[src/rtl/fetch_queue_ifid.sv]
// Fetch queue + IF/ID register: issues PCF to imem, buffers {PC,instr} in a DEPTH-entry in-order queue.
// Latency: accept at t, rvalid at t+L, ValidD after edge t+L+1 (t+L when FETCH_BYPASS_EN is defined).
// Backpressure: StallF=1 whenever no request is accepted (queue full, FlushD, or imem not ready).
// Optional feature macro: FETCH_BYPASS_EN (head response loads IF/ID directly from imem_rdata).
module fetch_queue_ifid #(
  parameter int unsigned DEPTH    = 4,
  parameter logic [31:0] NOP_INSN = 32'h00000013
) (
  input  logic        clk,
  input  logic        rst,
  input  logic [31:0] PCF,
  output logic        StallF,
  output logic        imem_req,
  output logic [31:0] imem_addr,
  input  logic        imem_ready,
  input  logic        imem_rvalid,
  input  logic [31:0] imem_rdata,
  input  logic        StallD,
  input  logic        FlushD,
  output logic        ValidD,
  output logic [31:0] InstrD,
  output logic [31:0] PCD,
  output logic [31:0] PCPlus4D
);

  localparam int unsigned PW = (DEPTH > 1) ? $clog2(DEPTH) : 1;
  localparam int unsigned CW = $clog2(DEPTH + 1);
  // In-flight requests can reach 2*DEPTH: dropped ones plus a full refilled queue.
  localparam int unsigned IW = $clog2(2 * DEPTH + 1);
  localparam logic [CW-1:0] FULL = CW'(DEPTH);

  logic [31:0]    pc_q    [DEPTH];
  logic [31:0]    instr_q [DEPTH];
  logic [DEPTH-1:0] filled;
  logic [PW-1:0]  head;
  logic [PW-1:0]  tail;
  logic [PW-1:0]  fptr;
  logic [CW-1:0]  occ;
  logic [CW-1:0]  drop_cnt;
  logic [IW-1:0]  inflight;

  logic        accept;
  logic        resp;
  logic        fill;
  logic        pop;
  logic        head_rdy;
  logic [31:0] head_pc;
  logic [31:0] head_instr;

  assign imem_req  = ~rst & ~FlushD & (occ != FULL);
  assign accept    = imem_req & imem_ready;
  assign StallF    = ~accept;
  assign imem_addr = PCF;

  // A response with nothing outstanding is ignored; one owed to a squashed request is dropped.
  assign resp      = imem_rvalid & (inflight != '0);
  assign fill      = resp & (drop_cnt == '0);
  assign head_rdy  = (occ != '0) & filled[head];
  assign head_pc   = pc_q[head];

`ifdef FETCH_BYPASS_EN
  logic bypass;
  // Head is the oldest unfilled entry exactly when it is the one being filled now.
  assign bypass     = fill & (occ != '0) & ~filled[head] & (fptr == head);
  assign head_instr = bypass ? imem_rdata : instr_q[head];
  assign pop        = ~FlushD & ~StallD & (head_rdy | bypass);
`else
  assign head_instr = instr_q[head];
  assign pop        = ~FlushD & ~StallD & head_rdy;
`endif

  // Queue payload storage; contents are only meaningful under the filled/occupancy bookkeeping.
  always_ff @(posedge clk) begin
    if (accept) pc_q[tail]    <= PCF;
    if (fill)   instr_q[fptr] <= imem_rdata;
  end

  // Pointers, fill flags, occupancy, in-flight and drop accounting.
  always_ff @(posedge clk or posedge rst) begin
    if (rst) begin
      head     <= '0;
      tail     <= '0;
      fptr     <= '0;
      occ      <= '0;
      filled   <= '0;
      drop_cnt <= '0;
      inflight <= '0;
    end else if (FlushD) begin
      // No request goes out in a flush cycle; a response arriving now is discarded on the spot,
      // so only the requests still owed afterwards are counted for dropping.
      head     <= '0;
      tail     <= '0;
      fptr     <= '0;
      occ      <= '0;
      filled   <= '0;
      inflight <= inflight - IW'(resp);
      drop_cnt <= CW'(inflight - IW'(resp));
    end else begin
      if (accept) begin
        filled[tail] <= 1'b0;
        tail         <= tail + PW'(1);
      end
      if (fill) begin
        filled[fptr] <= 1'b1;
        fptr         <= fptr + PW'(1);
      end
      if (pop) begin
        filled[head] <= 1'b0;
        head         <= head + PW'(1);
      end
      if (resp && (drop_cnt != '0)) drop_cnt <= drop_cnt - CW'(1);
      occ      <= occ + CW'(accept) - CW'(pop);
      inflight <= inflight + IW'(accept) - IW'(resp);
    end
  end

  // IF/ID register: flush beats stall beats load beats bubble.
  always_ff @(posedge clk or posedge rst) begin
    if (rst) begin
      ValidD   <= 1'b0;
      InstrD   <= NOP_INSN;
      PCD      <= 32'd0;
      PCPlus4D <= 32'd4;
    end else if (FlushD) begin
      ValidD <= 1'b0;
      InstrD <= NOP_INSN;
    end else if (!StallD) begin
      if (pop) begin
        ValidD   <= 1'b1;
        InstrD   <= head_instr;
        PCD      <= head_pc;
        PCPlus4D <= head_pc + 32'd4;
      end else begin
        ValidD <= 1'b0;
        InstrD <= NOP_INSN;
      end
    end
  end

endmodule

[config.mk]
export PLATFORM = asap7
export DESIGN_NAME = fetch_queue_ifid
export DESIGN_NICKNAME = d
export VERILOG_FILES = /design/src/rtl/fetch_queue_ifid.sv
export SDC_FILE = /design/constraint.sdc
export NUM_CORES = 1
export LEC_CHECK = 0
export ABC_CLOCK_PERIOD_IN_PS = 1010
export BUFFER_PORTS_ARGS = -buffer_cell BUFx4_ASAP7_75t_R
export CORE_MARGIN = 1.2
export CORE_UTILIZATION = 46
export CORNER = TC
export DETAILED_ROUTE_END_ITERATION = 10
export PLACE_DENSITY = 0.64
export SLEW_MARGIN = 5
export SYNTH_ARGS = -nofsm -noshare
export SYNTH_HDL_FRONTEND = slang
export SYNTH_SLANG_ARGS = --single-unit
[constraint.sdc]
# times in ps, capacitances in fF
create_clock -name clk -period 1010 [get_ports clk]
set_clock_uncertainty 20 [all_clocks]
set_input_delay 50.5 -clock clk [delete_from_list [all_inputs] [get_ports clk]]
set_output_delay 50.5 -clock clk [all_outputs]
set_load 10 [all_outputs]
## Word-level counts from Yosys, hierarchy flattened

Memories as Yosys holds them, arrays and structs flattened.
Index checks and enable logic that the tools add are counted.

- $add $sub $neg: 10
- Bitwise logic cells: 17
- Reduce and logical (&&, ||, !) cells: 13
- Multiplexer cells: 34
- Magnitude comparators: 6
- Equality and inequality tests: 2

Operators with widths:

| kind | count |
|---|---|
| $mux W32 | 3 |
| $add A32 B3 Y32 const B | 1 |
| $mux W4 | 7 |
| $mux W2 | 6 |
| $mux W1 | 11 |
| $lt A2 B3 Y1 const B | 3 |
| $mux W3 | 3 |
| $and A1 B1 Y1 | 8 |
| $and A4 B4 Y4 | 2 |
| $not A4 Y4 | 2 |
| $reduce_bool A2 Y1 | 4 |
| $sub A4 B1 Y4 | 2 |
| $add A2 B1 Y2 const B | 3 |
| $demux W1 S2 | 3 |
| $ge A2 B1 Y1 const B | 3 |
| $reduce_bool A3 Y1 | 2 |
| $add A4 B1 Y4 | 1 |
| $logic_and A1 B1 Y1 | 4 |
| $not A1 Y1 | 4 |
| $or A4 B4 Y4 | 1 |
| $reduce_bool A4 Y1 | 1 |
| $add A3 B1 Y3 | 1 |
| $logic_not A3 Y1 | 1 |
| $ne A3 B3 Y1 const B | 1 |
| 5 further kinds | 5 |

- Bits in registers: 117
- Input bits: 70
- Memories: 2
- RAM bits: 256

Memory list:

| name | depth | width | rd ports | clocked after memory_dff | write ports | line | RTL |
|---|---|---|---|---|---|---|---|
| instr_q | 4 | 32 | 1 | 0 | 1 | 33 | `logic [31:0] instr_q [DEPTH];` |
| pc_q | 4 | 32 | 1 | 0 | 1 | 32 | `logic [31:0] pc_q [DEPTH];` |

## Longest topological paths before layout

Gate-level depths: netlist (run 1).

- Depth in word-level cells: 14
- Depth in mapped cells: 12
- Mapped depth without buffers: 10

## Least setup slack after synthesis (run 1)

No wires, ideal clock.

- Path type: input to register
- Start point: in rst
- End point: reg inflight[2]
- Arrival time: 761.3 ps
- Path slack: 209.7 ps
- Data required time: 971.1 ps
- Buffers on the path: 1
- Stages on the path: 10
- Path through: INVx1 > OA211x2 > BUFx3 > AND2x2 > INVx3 > XNOR2x2 > AND2x2 > FAx1 > XNOR2x2 > XNOR2x2

- Cells in the longest elaborated chain, start to end: 7

RTL lines:

| item | line | RTL |
|---|---|---|
| start, declared | 10 | `input logic rst,` |
| $not A1 Y1 | 50 | `assign imem_req = ~rst & ~FlushD & (occ != FULL);` |
| $and A1 B1 Y1 (2 in series) | 50 |  |
| named net imem_req | 13 | `output logic imem_req,` |
| $and A1 B1 Y1 | 51 | `assign accept = imem_req & imem_ready;` |
| $add A4 B1 Y4 | 113 | `inflight <= inflight + IW'(accept) - IW'(resp);` |
| $sub A4 B1 Y4 | 113 |  |
| $mux W4 | 88 | `end else if (FlushD) begin` |
| end signal, assigned | 96 | `inflight <= inflight - IW'(resp);` |
| end signal, assigned | 113 |  |
| end, declared | 40 | `logic [IW-1:0] inflight;` |

The timed path passes the listed nets, and every way through them passes these cells.
A chain may end at the register's enable or synchronous reset.

## Final worst setup path (run 1)

- Start point: reg head[1]
- End point: reg PCPlus4D[25]

- Cells in the longest elaborated chain, start to end: 5
- Elaborated cells on any way between the ends: 7

RTL lines:

| item | line | RTL |
|---|---|---|
| start, declared | 35 | `logic [PW-1:0] head;` |
| start signal, assigned | 109 | `head <= head + PW'(1);` |
| parallel branches: the longest is 5 deep, another holds $mem_v2 Z4 W32 | n/a |  |
| end signal, assigned | 132 | `PCPlus4D <= head_pc + 32'd4;` |
| end, declared | 23 | `output logic [31:0] PCPlus4D` |

Several ways; the timed one is not identified. The select of a mux whose other input is x is not followed.

==> results of run 1 <==
## metrics by stage
stage | total power, W | cells | instance area (sq um) | setup WS, ps
after floorplan | 0.00111 | 1973 | 255 | 210
after global placement | 0.00121 | 2201 | 269 | 384
after detailed placement | 0.00121 | 2201 | 269 | 386
after CTS | 0.00154 | 2374 | 288 | 377
after global routing | 0.00158 | 2379 | 288 | 341
final | 0.00153 | 2379 | 288 | 364
## final cells by class
cell class                      instances  area, sq um
Clock buffer                           31         8.09
Clock inverter                          6        0.714
Fill cell                            2779          246
Inverter                              189         8.37
Multi-Input combinational cell       1137          110
Sequential cell                       371          118
Tap cell                              170         4.96
Tie cell                              115         5.03
Timing Repair Buffer                  360         32.5
## sequential cells by signal (all words and copies together), names as in the netlist
register	count
PCD	32
pc_q	128
filled	4
PCPlus4D	30
tail	2
occ	3
ValidD	1
drop_cnt	3
head	2
InstrD	32
instr_q	128
inflight	4
fptr	2
## cells in the final DEF (no fill, tap or decap), drive strengths merged, types with 2 or more instances in the layout
cell,count
OA222,4
AO21,326
AND2,51
DFFHQN,256
AOI221,2
OAI21,44
OA33,3
DFFASRHQN,115
INV,194
OR3,14
OA211,84
AND3,24
AO32,29
OA21,31
FA,2
BUF,391
AND4,14
TIEHI,115
OR2,63
NAND2,99
OR4,2
AOI21,19
XNOR2,18
OAI22,2
XOR2,12
AO211,8
AOI211,4
NOR2,279
## per-layer routing
metal,up-vias,global-route usage (%),share of wire [%]
M7,-,0,0
M6,0,0,0
M5,0,1.81,2.9
M4,135,1.64,7.0
M3,800,18.5,47
M2,9264,24.0,43
M1,6602,-,-
## logic make-up after synthesis
kind of cell / after synthesis
xor gates and xnor gates: 30
other: 1
DFF: 371
and+or+nand+nor: 547
AOI/OAI and AO/OA: 558
adders and majority gates: 2
buffers and inverters: 350
## worst max path at each step
stage / end / cells after the start / start
2_1_floorplan: inflight[2] / 10 / rst
4_1_cts: PCPlus4D[25] / 9 / head[1]
3_3_place_gp: PCPlus4D[25] / 9 / head[1]
3_5_place_dp: PCPlus4D[25] / 9 / head[1]
5_1_grt: PCPlus4D[25] / 9 / head[1]
6_report: PCPlus4D[25] / 9 / head[1]
## power by group through the flow
stage                     sequential (W)  combinational, W  clock, W
final                           0.000678          0.000533  0.000323
after detailed placement        0.000691          0.000523         0
after CTS                       0.000678          0.000534  0.000327
after floorplan                 0.000683          0.000429         0
after global placement          0.000690          0.000520         0
after global routing            0.000683          0.000557  0.000339
## what timing repair did
item,CTS,global route
endpoints found under the hold margin,284,9
hold buffers,136,5
setup buffers,0,0
## critical path, cell delays in order (launching register included)
cell	delay (ps)
DFFASRHQNx1	146
BUFx6f	77
OR2x2	47
OA211x2	30
AO21x1	17
OR2x2	79
BUFx3	76
NOR2x1	38
AOI21x1	19
OA21x2	26
==> summary.md, run 1 <==
| Metric | Value |
|---|---|
| Vias in the first global route | `15600` |
| Post-synth top cells | `AO21x1, NOR2x1, DFFHQNx1` |
| DR WL M3 | `2470 um` |
| Worst Path Required | `1059 ps` |
| Clk pwr share | `21.1%` |
| Nets | `2267` |
| R2r worst-path depth | `9` |
| Post-synthesis cell type count | `41` |
| DRT antenna net count | `0` |
| M2 WL | `2270 um` |
| Fin. Hold Viols | `0` |
| Cell Int Power | `0.00102 W` |
| Global-route wire length before repair | `8240 um` |
| Ys flop type | `DFFHQNx1` |
| Num Clock Sinks | `371` |
| Simple-gate portion of the synthesized area | `19.3%` |
| DR iter-0 viols | `394` |
| Share of cells above drive strength 1 | `30.6%` |
| Sw Ratio | `33.4%` |
| Most common cell in the netlist | `AO21x1` |
| Inserted Diodes | `0` |
| Detailed Route WL | `5260 um` |
| M4 WL | `367 um` |
| Total of max-cap violations | `0` |
| Hold WS | `2.92 ps` |
| Synthesized area | `250 sq um` |
| Total gr overflow | `0` |
| Clock root buffer | `BUFx8` |
| Clk buf depth | `3` |
| Cells after synthesis | `1859` |
| Detailed placement HPWL | `3420 um` |
| H-tree depth | `1` |
| Die Ht | `25.7 um` |
| Final Setup Violations | `0` |
| Crit Path Category | `register to register` |
| PwrDens | `5320 mW/mm^2` |
| WP data arrival | `695 ps` |
| Worst R2R End | `PCPlus4D[25]` |
| Largest net degree at the start of global routing | `110` |
| Gates resized, CTS repair | `0` |
| Area fraction of the dominant cell type after synthesis | `29.8%` |
| Total GRT Usage | `9.40%` |
| Psw | `0.000513 W` |
| Worst r2r src | `head[1]` |
| Outcome | `complete, no violations` |
| RSZ-0062 raised after global routing | `no` |
| I/O Buffers | `200` |
| Leakage Power | `248 nW` |
| Finished Core Util | `54.0%` |
| Core ar. | `534 sq um` |
| Comb pwr share | `34.7%` |
| P&R area growth vs syn | `15.2%` |
| Largest area contributor in the synthesized netlist | `DFFHQNx1` |
| Sequential-to-total area share from yosys stat | `47.3%` |
| Peak supply drop | `1740 uV` |
| Slew margin rel. | `21.6%` |
| Kind of start point of the critical path | `register` |
| #FFs+latches synth | `371` |
| Top cells by area, synth | `DFFHQNx1, DFFASRHQNx1, AO21x1, NOR2x1, BUFx2` |
| Die area | `662 sq um` |
| Initial core utilization | `46.8%` |
| Worst-path fanout max | `109` |
| Adder-Cell Fraction of Synth Area | `0.163%` |
| Die width | `25.7 um` |
| Least-Margin Pin Slew | `251 ps` |
| Total CTS buffers | `21` |
| HP Class | `input port to async pin` |
| Main combinational cell family by area after synthesis | `compound AO/OA/AOI/OAI gates` |
| Total number of vias | `16800` |
| Avg Cell Area, Syn | `0.135 sq um` |
| Synth warn | `1` |
| Compound-Gate Fraction of Synth Area | `22.7%` |
| Vias per cell | `7.06` |
| Share of async-settable or async-resettable flops after synthesis | `31.0%` |
| Total negative slack | `0 ps` |
| Row cnt | `85` |
| Wire length per cell | `2.21 um` |
| R2R setup slack | `364 ps` |
| Clk slew on worst S/H paths | `17 ps` |
| RD Place Congestion | `0.546` |
| Max-slew violation count | `0` |
| IO Pins | `201` |
| XOR/XNOR Fraction of Synth Area | `1.93%` |
| DRC | `0` |
| Clock period minus worst slack | `646 ps` |
| Initial DRT Pass Iterations | `4` |
| FMAX | `1550 MHz` |
| CTS tree | `done` |
| Setup crit end kind | `register` |
| Flop pwr share | `44.2%` |
| Worst skew pair latency | `91 ps` |
| Final period util | `64.0%` |
(Power assumes the default switching activity.)
==> inputs of run 2 (changes only) <==
--- a/config.mk
+++ b/config.mk
@@ -5,7 +5,7 @@
 export SDC_FILE = /design/constraint.sdc
 export NUM_CORES = 1
 export LEC_CHECK = 0
-export ABC_CLOCK_PERIOD_IN_PS = 1010
+export ABC_CLOCK_PERIOD_IN_PS = 620
 export BUFFER_PORTS_ARGS = -buffer_cell BUFx4_ASAP7_75t_R
 export CORE_MARGIN = 1.2
 export CORE_UTILIZATION = 46
==> constraint.sdc (replaced) <==
# times in ps, capacitances in fF
create_clock -name clk -period 620 [get_ports clk]
set_clock_uncertainty 20 [all_clocks]
set_input_delay 31 -clock clk [delete_from_list [all_inputs] [get_ports clk]]
set_output_delay 31 -clock clk [all_outputs]
set_load 10 [all_outputs]
==> run 2 against run 1 <==
  * Sequential share of layout area decreased by 1.5 points
  * Register-to-register slack worse by 230 ps
  * Sequential power grew 64%
  * Via count increased by 3.7%
  * Global-route usage is 0.21 points higher
  * Clock power up 57%
  * Routed wire length is 2.3% higher
  * Clock-buffer cell count up 2
  * Flip-flop and latch count did not move
  * Critical path depth shrank 1
  * Final cell count increased by 6.3%
  * First-iteration DRC count is 10% lower
  * Critical endpoint is now PCPlus4D[27]
==> summary.md, run 2 (synthesis results as in run 1) <==
| Metric | Value |
|---|---|
| Outcome | `complete, no violations (unchanged)` |
| Hold Path Cell Cnt | `5` |
| Total number of vias | `17400 (was 16800)` |
| Kind of start point of the critical path | `register (unchanged)` |
| DRC | `0 (unchanged)` |
| Initial core utilization | `46.8% (unchanged)` |
| RD Place Congestion | `0.559 (was 0.546)` |
| R2R setup slack | `130 ps (was 364 ps)` |
| Detailed Route WL | `5380 um (was 5260 um)` |
| Reg area | `118 sq um (unchanged)` |
| Total CTS buffers | `21 (unchanged)` |
| Worst Path Required | `668 ps (was 1059 ps)` |
| Row cnt | `85 (unchanged)` |
| Worst skew pair latency | `91 ps (about the same)` |
| Die width | `25.7 um (unchanged)` |
| Clk pwr share | `20.1% (was 21.1%)` |
| Flop pwr share | `43.7% (was 44.2%)` |
| HP Class | `input port to register (was input port to async pin)` |
| Largest net degree at the start of global routing | `108 (was 110)` |
| Total power | `0.00253 W (was 0.00153 W)` |
| Worst Setup SP | `head[1] (unchanged)` |
| Comb pwr share | `36.2% (was 34.7%)` |
| R2r worst-path depth | `8 (was 9)` |
| Inserted Diodes | `0 (unchanged)` |
| Final Setup Violations | `0 (unchanged)` |
| HP Start | `imem_rdata[6]` |
| Global-route wire length before repair | `8450 um (was 8240 um)` |
| Vias in the first global route | `16000 (was 15600)` |
| Total of max-cap violations | `0 (unchanged)` |
| Cell Int Power | `0.00168 W (was 0.00102 W)` |
| Sw Ratio | `33.3% (was 33.4%)` |
| Initial DRT Pass Iterations | `3 (was 4)` |
| Nets | `2417 (was 2267)` |
| IO Pins | `201 (unchanged)` |
| Clk buf depth | `3 (unchanged)` |
| Worst-path fanout max | `107 (was 109)` |
| Final std cells w/o fill | `2529 (was 2379)` |
| Crit Path Category | `register to register (unchanged)` |
| Num Clock Sinks | `371 (unchanged)` |
| Die Ht | `25.7 um (unchanged)` |
| Total gr overflow | `0 (unchanged)` |
| M4 WL | `376 um (was 367 um)` |
| Clk slew on worst S/H paths | `18 ps (was 17 ps)` |
| DRT antenna net count | `0 (unchanged)` |
| Hold WS | `4.76 ps (was 2.92 ps)` |
| Total negative slack | `0 ps (unchanged)` |
| Fin. Hold Viols | `0 (unchanged)` |
| Worst R2R End | `PCPlus4D[27] (was PCPlus4D[25])` |
| Clock root buffer | `BUFx8 (unchanged)` |
| I/O Buffers | `200 (unchanged)` |
| Setup ws final | `130 ps (was 364 ps)` |
| Commonest non-fill, non-tap cell in the layout | `AO21x1 (unchanged)` |
| Dpl cells | `2207 (was 2201)` |
| Dpl ws | `153 ps (was 386 ps)` |
| Share of cells above drive strength 1 | `35.1% (was 30.6%)` |
| Worst r2r src | `head[1] (unchanged)` |
| RSZ-0062 raised after global routing | `no (unchanged)` |
| Leakage Power | `262 nW (was 248 nW)` |
| DR iter-0 viols | `353 (was 394)` |
| Total GRT Usage | `9.62% (was 9.40%)` |
| Filler cells | `2840 (was 2779)` |
| Vias per cell | `6.89 (was 7.06)` |
| PwrDens | `8440 mW/mm^2 (was 5320 mW/mm^2)` |
| Least-Margin Pin Slew | `200 ps (was 251 ps)` |
| Core ar. | `534 sq um (unchanged)` |
| Leading cell types in the layout, fill and taps excluded | `AO21x1, BUFx2, NOR2x1, DFFHQNx1, BUFx4 (was AO21x1, NOR2x1, DFFHQNx1, BUFx4, INVx1)` |
| Slew margin rel. | `37.5% (was 21.6%)` |
| Wire length per cell | `2.13 um (was 2.21 um)` |
| Psw | `0.000843 W (was 0.000513 W)` |
| M2 WL | `2360 um (was 2270 um)` |
| Final period util | `79.0% (was 64.0%)` |
| Multi-input gate area | `110 sq um (unchanged)` |
| Gates resized, CTS repair | `0 (unchanged)` |
| WP data arrival | `538 ps (was 695 ps)` |
| Hold Path End | `instr_q[0][6]` |
| H-tree depth | `1 (unchanged)` |
| FMAX | `2040 MHz (was 1550 MHz)` |
| Peak supply drop | `2940 uV (was 1740 uV)` |
| Max-slew violation count | `0 (unchanged)` |
| Die area | `662 sq um (unchanged)` |
| P&R area growth vs syn | `19.6% (was 15.2%)` |
| Largest registers | `instr_q (128), pc_q (128) (unchanged)` |
| Setup crit end kind | `register (unchanged)` |
| DR WL M3 | `2500 um (was 2470 um)` |
| Clock period minus worst slack | `490 ps (was 646 ps)` |
| CTS tree | `done (unchanged)` |
| Detailed placement HPWL | `3510 um (was 3420 um)` |
==> run 2: per-layer routing <==
metal / up-vias / global-route usage (%) / share of wire [%]
M7: - / 0 / 0
M6: 0 / 0 / 0
M5: 2 / 1.69 / 2.7
M4: 140 / 1.39 / 7.0
M3: 845 / 18.8 / 46
M2: 9543 / 25.0 / 44
M1: 6901 / - / -
==> run 2: layout make-up <==
cell class | instances | share of cell area (%)
tie cells | 115 | 1.68
clock inverters | 4 | 0.122
repair buffers | 510 | 14.7
multi-input cells | 1137 | 36.9
well taps | 170 | 1.66
clock buffers | 33 | 2.64
inverters | 189 | 2.80
flip-flops and latches | 371 | 39.5
==> run 2: repair_timing <==
item / CTS / global route
setup buffers: 0 / 0
hold buffers: 283 / 2
hold endpoints to repair: 338 / 3
==> run 2: worst max path at each step <==
stage                    to
3_3_place_gp         occ[2]
6_report       PCPlus4D[27]
2_1_floorplan   inflight[2]
5_1_grt              occ[2]
4_1_cts        PCPlus4D[27]
3_5_place_dp         occ[2]
==> run 2: power by group through the flow <==
stage | combinational (W) | sequential, W | clock (W)
after floorplan | 0.000698 | 0.00111 | 0
final | 0.000914 | 0.00111 | 0.000508
after global routing | 0.000955 | 0.00111 | 0.000535
after CTS | 0.000915 | 0.00111 | 0.000516
after detailed placement | 0.000855 | 0.00113 | 0
after global placement | 0.000849 | 0.00112 | 0
==> run 2: stage by stage <==
step | utilization, % | cell area [sq um]
floorplan | - | 255
global placement | 50.6 | 270
detailed placement | 50.6 | 270
CTS | 56.0 | 299
global route | 56.0 | 299
finish | 56.0 | 299
==> run 2: worst max-delay path: stages (launching register included) <==
cell and delay, ps:
DFFASRHQNx1 84, BUFx6f 57, NAND2x1 39, OA211x2 32, AO21x1 40, AND3x1 45, AND4x1 46, AND3x1 34
OA21x2 25
==> inputs of run 3 (changes only) <==
--- a/config.mk
+++ b/config.mk
@@ -5,13 +5,13 @@
 export SDC_FILE = /design/constraint.sdc
 export NUM_CORES = 1
 export LEC_CHECK = 0
-export ABC_CLOCK_PERIOD_IN_PS = 620
+export ABC_CLOCK_PERIOD_IN_PS = 438
 export BUFFER_PORTS_ARGS = -buffer_cell BUFx4_ASAP7_75t_R
 export CORE_MARGIN = 1.2
 export CORE_UTILIZATION = 46
 export CORNER = TC
 export DETAILED_ROUTE_END_ITERATION = 10
-export PLACE_DENSITY = 0.64
+export PLACE_DENSITY = 0.66
 export SLEW_MARGIN = 5
 export SYNTH_ARGS = -nofsm -noshare
 export SYNTH_HDL_FRONTEND = slang
==> constraint.sdc (replaced) <==
# times in ps, capacitances in fF
create_clock -name clk -period 438 [get_ports clk]
set_clock_uncertainty 20 [all_clocks]
set_input_delay 21.9 -clock clk [delete_from_list [all_inputs] [get_ports clk]]
set_output_delay 21.9 -clock clk [all_outputs]
set_load 10 [all_outputs]
==> run 3 against run 2 <==
  * Cell area rose by 2.4%
  * Total power rose by 43%
  * Combinational power rose by 44%
  * Global-route usage rose by 0.25 points
  * First-iteration DRC count rose by 29%
  * Largest cell class unchanged
  * Maximum frequency rose by 16%
  * Via count rose by 3.3%
  * Non-clock buffer count rose by 77
  * Setup slack got worse by 120 ps
==> summary.md, run 3 (synthesis results as in run 1) <==
| Metric | Value |
|---|---|
| Outcome | `complete, no violations (unchanged)` |
| FMAX | `2360 MHz (was 2040 MHz)` |
| Max-slew violation count | `0 (unchanged)` |
| Largest registers | `instr_q (128), pc_q (128) (unchanged)` |
| IO Pins | `201 (unchanged)` |
| Final period util | `96.6% (was 79.0%)` |
| Peak supply drop | `3660 uV (was 2940 uV)` |
| Leading cell types in the layout, fill and taps excluded | `BUFx2, AO21x1, NOR2x1, DFFHQNx1, BUFx4 (was AO21x1, BUFx2, NOR2x1, DFFHQNx1, BUFx4)` |
| Vias in the first global route | `16700 (was 16000)` |
| Total GRT Usage | `9.86% (was 9.62%)` |
| DR iter-0 viols | `456 (was 353)` |
| H-tree depth | `1 (unchanged)` |
| Final std cells w/o fill | `2606 (was 2529)` |
| Delay of the slowest critical-path stage | `63 ps (was 84 ps)` |
| Leakage Power | `273 nW (was 262 nW)` |
| Nets | `2494 (was 2417)` |
| Wire length per cell | `2.13 um (about the same)` |
| Global-route wire length before repair | `8680 um (was 8450 um)` |
| Critical path's most frequent cell | `AND4x2 (was AND3x1)` |
| Total negative slack | `0 ps (unchanged)` |
| CTS tree | `done (unchanged)` |
| Total number of vias | `18000 (was 17400)` |
| Share of cells above drive strength 1 | `37.1% (was 35.1%)` |
| Placed cell area | `273 sq um (was 270 sq um)` |
| Total power | `0.00361 W (was 0.00253 W)` |
| Commonest non-fill, non-tap cell in the layout | `BUFx2 (was AO21x1)` |
| Setup crit end kind | `register (unchanged)` |
| Clock root buffer | `BUFx8 (unchanged)` |
| Final instance area | `307 sq um (was 299 sq um)` |
| Worst Path Required | `488 ps (was 668 ps)` |
| PwrDens | `11800 mW/mm^2 (was 8440 mW/mm^2)` |
| DRT antenna net count | `0 (unchanged)` |
| Detailed placement HPWL | `3610 um (was 3510 um)` |
| Kind of start point of the critical path | `register (unchanged)` |
| Total CTS buffers | `21 (unchanged)` |
| RD Place Congestion | `0.572 (was 0.559)` |
| Dpl cells | `2230 (was 2207)` |
| Filler cells | `2747 (was 2840)` |
| Crit-path cells | `BUFx6f -> BUFx24 -> NAND2x1 -> OA211x2 -> OA222x2 -> AND4x2 -> AND4x2 -> AND2x2 -> OA21x2 (was BUFx6f -> NAND2x1 -> OA211x2 -> AO21x1 -> AND3x1 -> AND4x1 -> AND3x1 -> OA21x2)` |
| Clk slew on worst S/H paths | `19 ps (was 18 ps)` |
| Inserted Diodes | `0 (unchanged)` |
| Crit Path Category | `register to register (unchanged)` |
| Row cnt | `85 (unchanged)` |
| Least-Margin Pin Slew | `223 ps (was 200 ps)` |
| Die Ht | `25.7 um (unchanged)` |
| Total gr overflow | `0 (unchanged)` |
| Multi-input gate area | `110 sq um (unchanged)` |
| DRC | `0 (unchanged)` |
| Core ar. | `534 sq um (unchanged)` |
| Fin. Hold Viols | `0 (unchanged)` |
| Die width | `25.7 um (unchanged)` |
| Num Clock Sinks | `371 (unchanged)` |
| Die area | `662 sq um (unchanged)` |
| Clk buf depth | `3 (unchanged)` |
| Worst-path fanout max | `49 (was 107)` |
| Slew margin rel. | `30.3% (was 37.5%)` |
| P&R area growth vs syn | `22.6% (was 19.6%)` |
| Critical-path top delay cell | `DFFASRHQNx1 (unchanged)` |
| WP data arrival | `473 ps (was 538 ps)` |
| Reg area | `118 sq um (unchanged)` |
| RSZ-0062 raised after global routing | `no (unchanged)` |
| Clock period minus worst slack | `423 ps (was 490 ps)` |
| Detailed Route WL | `5540 um (was 5380 um)` |
| Largest net degree at the start of global routing | `110 (was 108)` |
| I/O Buffers | `200 (unchanged)` |
| Worst skew pair latency | `92 ps (was 91 ps)` |
| HP Class | `input port to register (unchanged)` |
| Vias per cell | `6.91 (was 6.89)` |
| Initial core utilization | `46.8% (unchanged)` |
| Total of max-cap violations | `0 (unchanged)` |
| Final Setup Violations | `0 (unchanged)` |
| Gates resized, CTS repair | `0 (unchanged)` |
| Initial DRT Pass Iterations | `4 (was 3)` |
run 3: metal layers:
| metal | vias to the layer above | global-route usage (%) | wire length [um] |
|---|---|---|---|
| M3 | 871 | 20.0 | 2660 |
| M1 | 7055 | - | - |
| M7 | - | 0 | 0 |
| M5 | 2 | 2.25 | 193 |
| M4 | 167 | 1.59 | 393 |
| M2 | 9919 | 24.2 | 2300 |
| M6 | 0 | 0 | 0 |
run 3: metrics by stage:
step | setup WS, ps | hold WS, ps | util, %
floorplan | 3.79 | 10.1 | -
global placement | 16.4 | 15.7 | 51.2
detailed placement | 13.9 | 15.9 | 51.2
CTS | 5.51 | 0.773 | 57.3
global route | 10.5 | 5.65 | 57.4
finish | 14.9 | 7.96 | 57.4
run 3: worst paths after layout:
kind	start	endpoint	slack, ps	cells after the start
setup / recovery	head[1]	PCPlus4D[25]	15	9
hold / removal	imem_ready	tail[0]	8	5
setup reg to reg	head[1]	PCPlus4D[25]	15	9
hold reg to reg	PCD[22]	PCD[22]	38	1
max in group asynchronous	rst	InstrD[1]	258	7
min in group asynchronous	rst	InstrD[18]	12	7
run 3: worst max-delay path, delay by kind of cell, from the launching register on:
family / cells / cell delay, ps
flops: 1 / 63
buf+inv: 2 / 56
compound gates: 3 / 94
simple gates: 4 / 147
run 3: layout make-up:
type,count,share of cell area [%]
Inverter,189,2.82
Clock inverter,8,0.209
Clock buffer,29,2.51
Multi-Input combinational cell,1137,36.0
Tie cell,115,1.64
Tap cell,170,1.62
Sequential cell,371,38.6
Timing Repair Buffer,587,16.6
run 3: power by group:
group	leakage, nW	switching [W]	internal (W)
logic	186	0.000669	0.000652
registers	75.3	0.000189	0.00137
clock network	12.7	0.000352	0.000377
run 3: timing repair:
item | CTS | global route
endpoints found under the hold margin | 403 | 1
hold buffers | 335 | 1
endpoints found under the setup margin | 0 | 9
setup buffers | 0 | 3
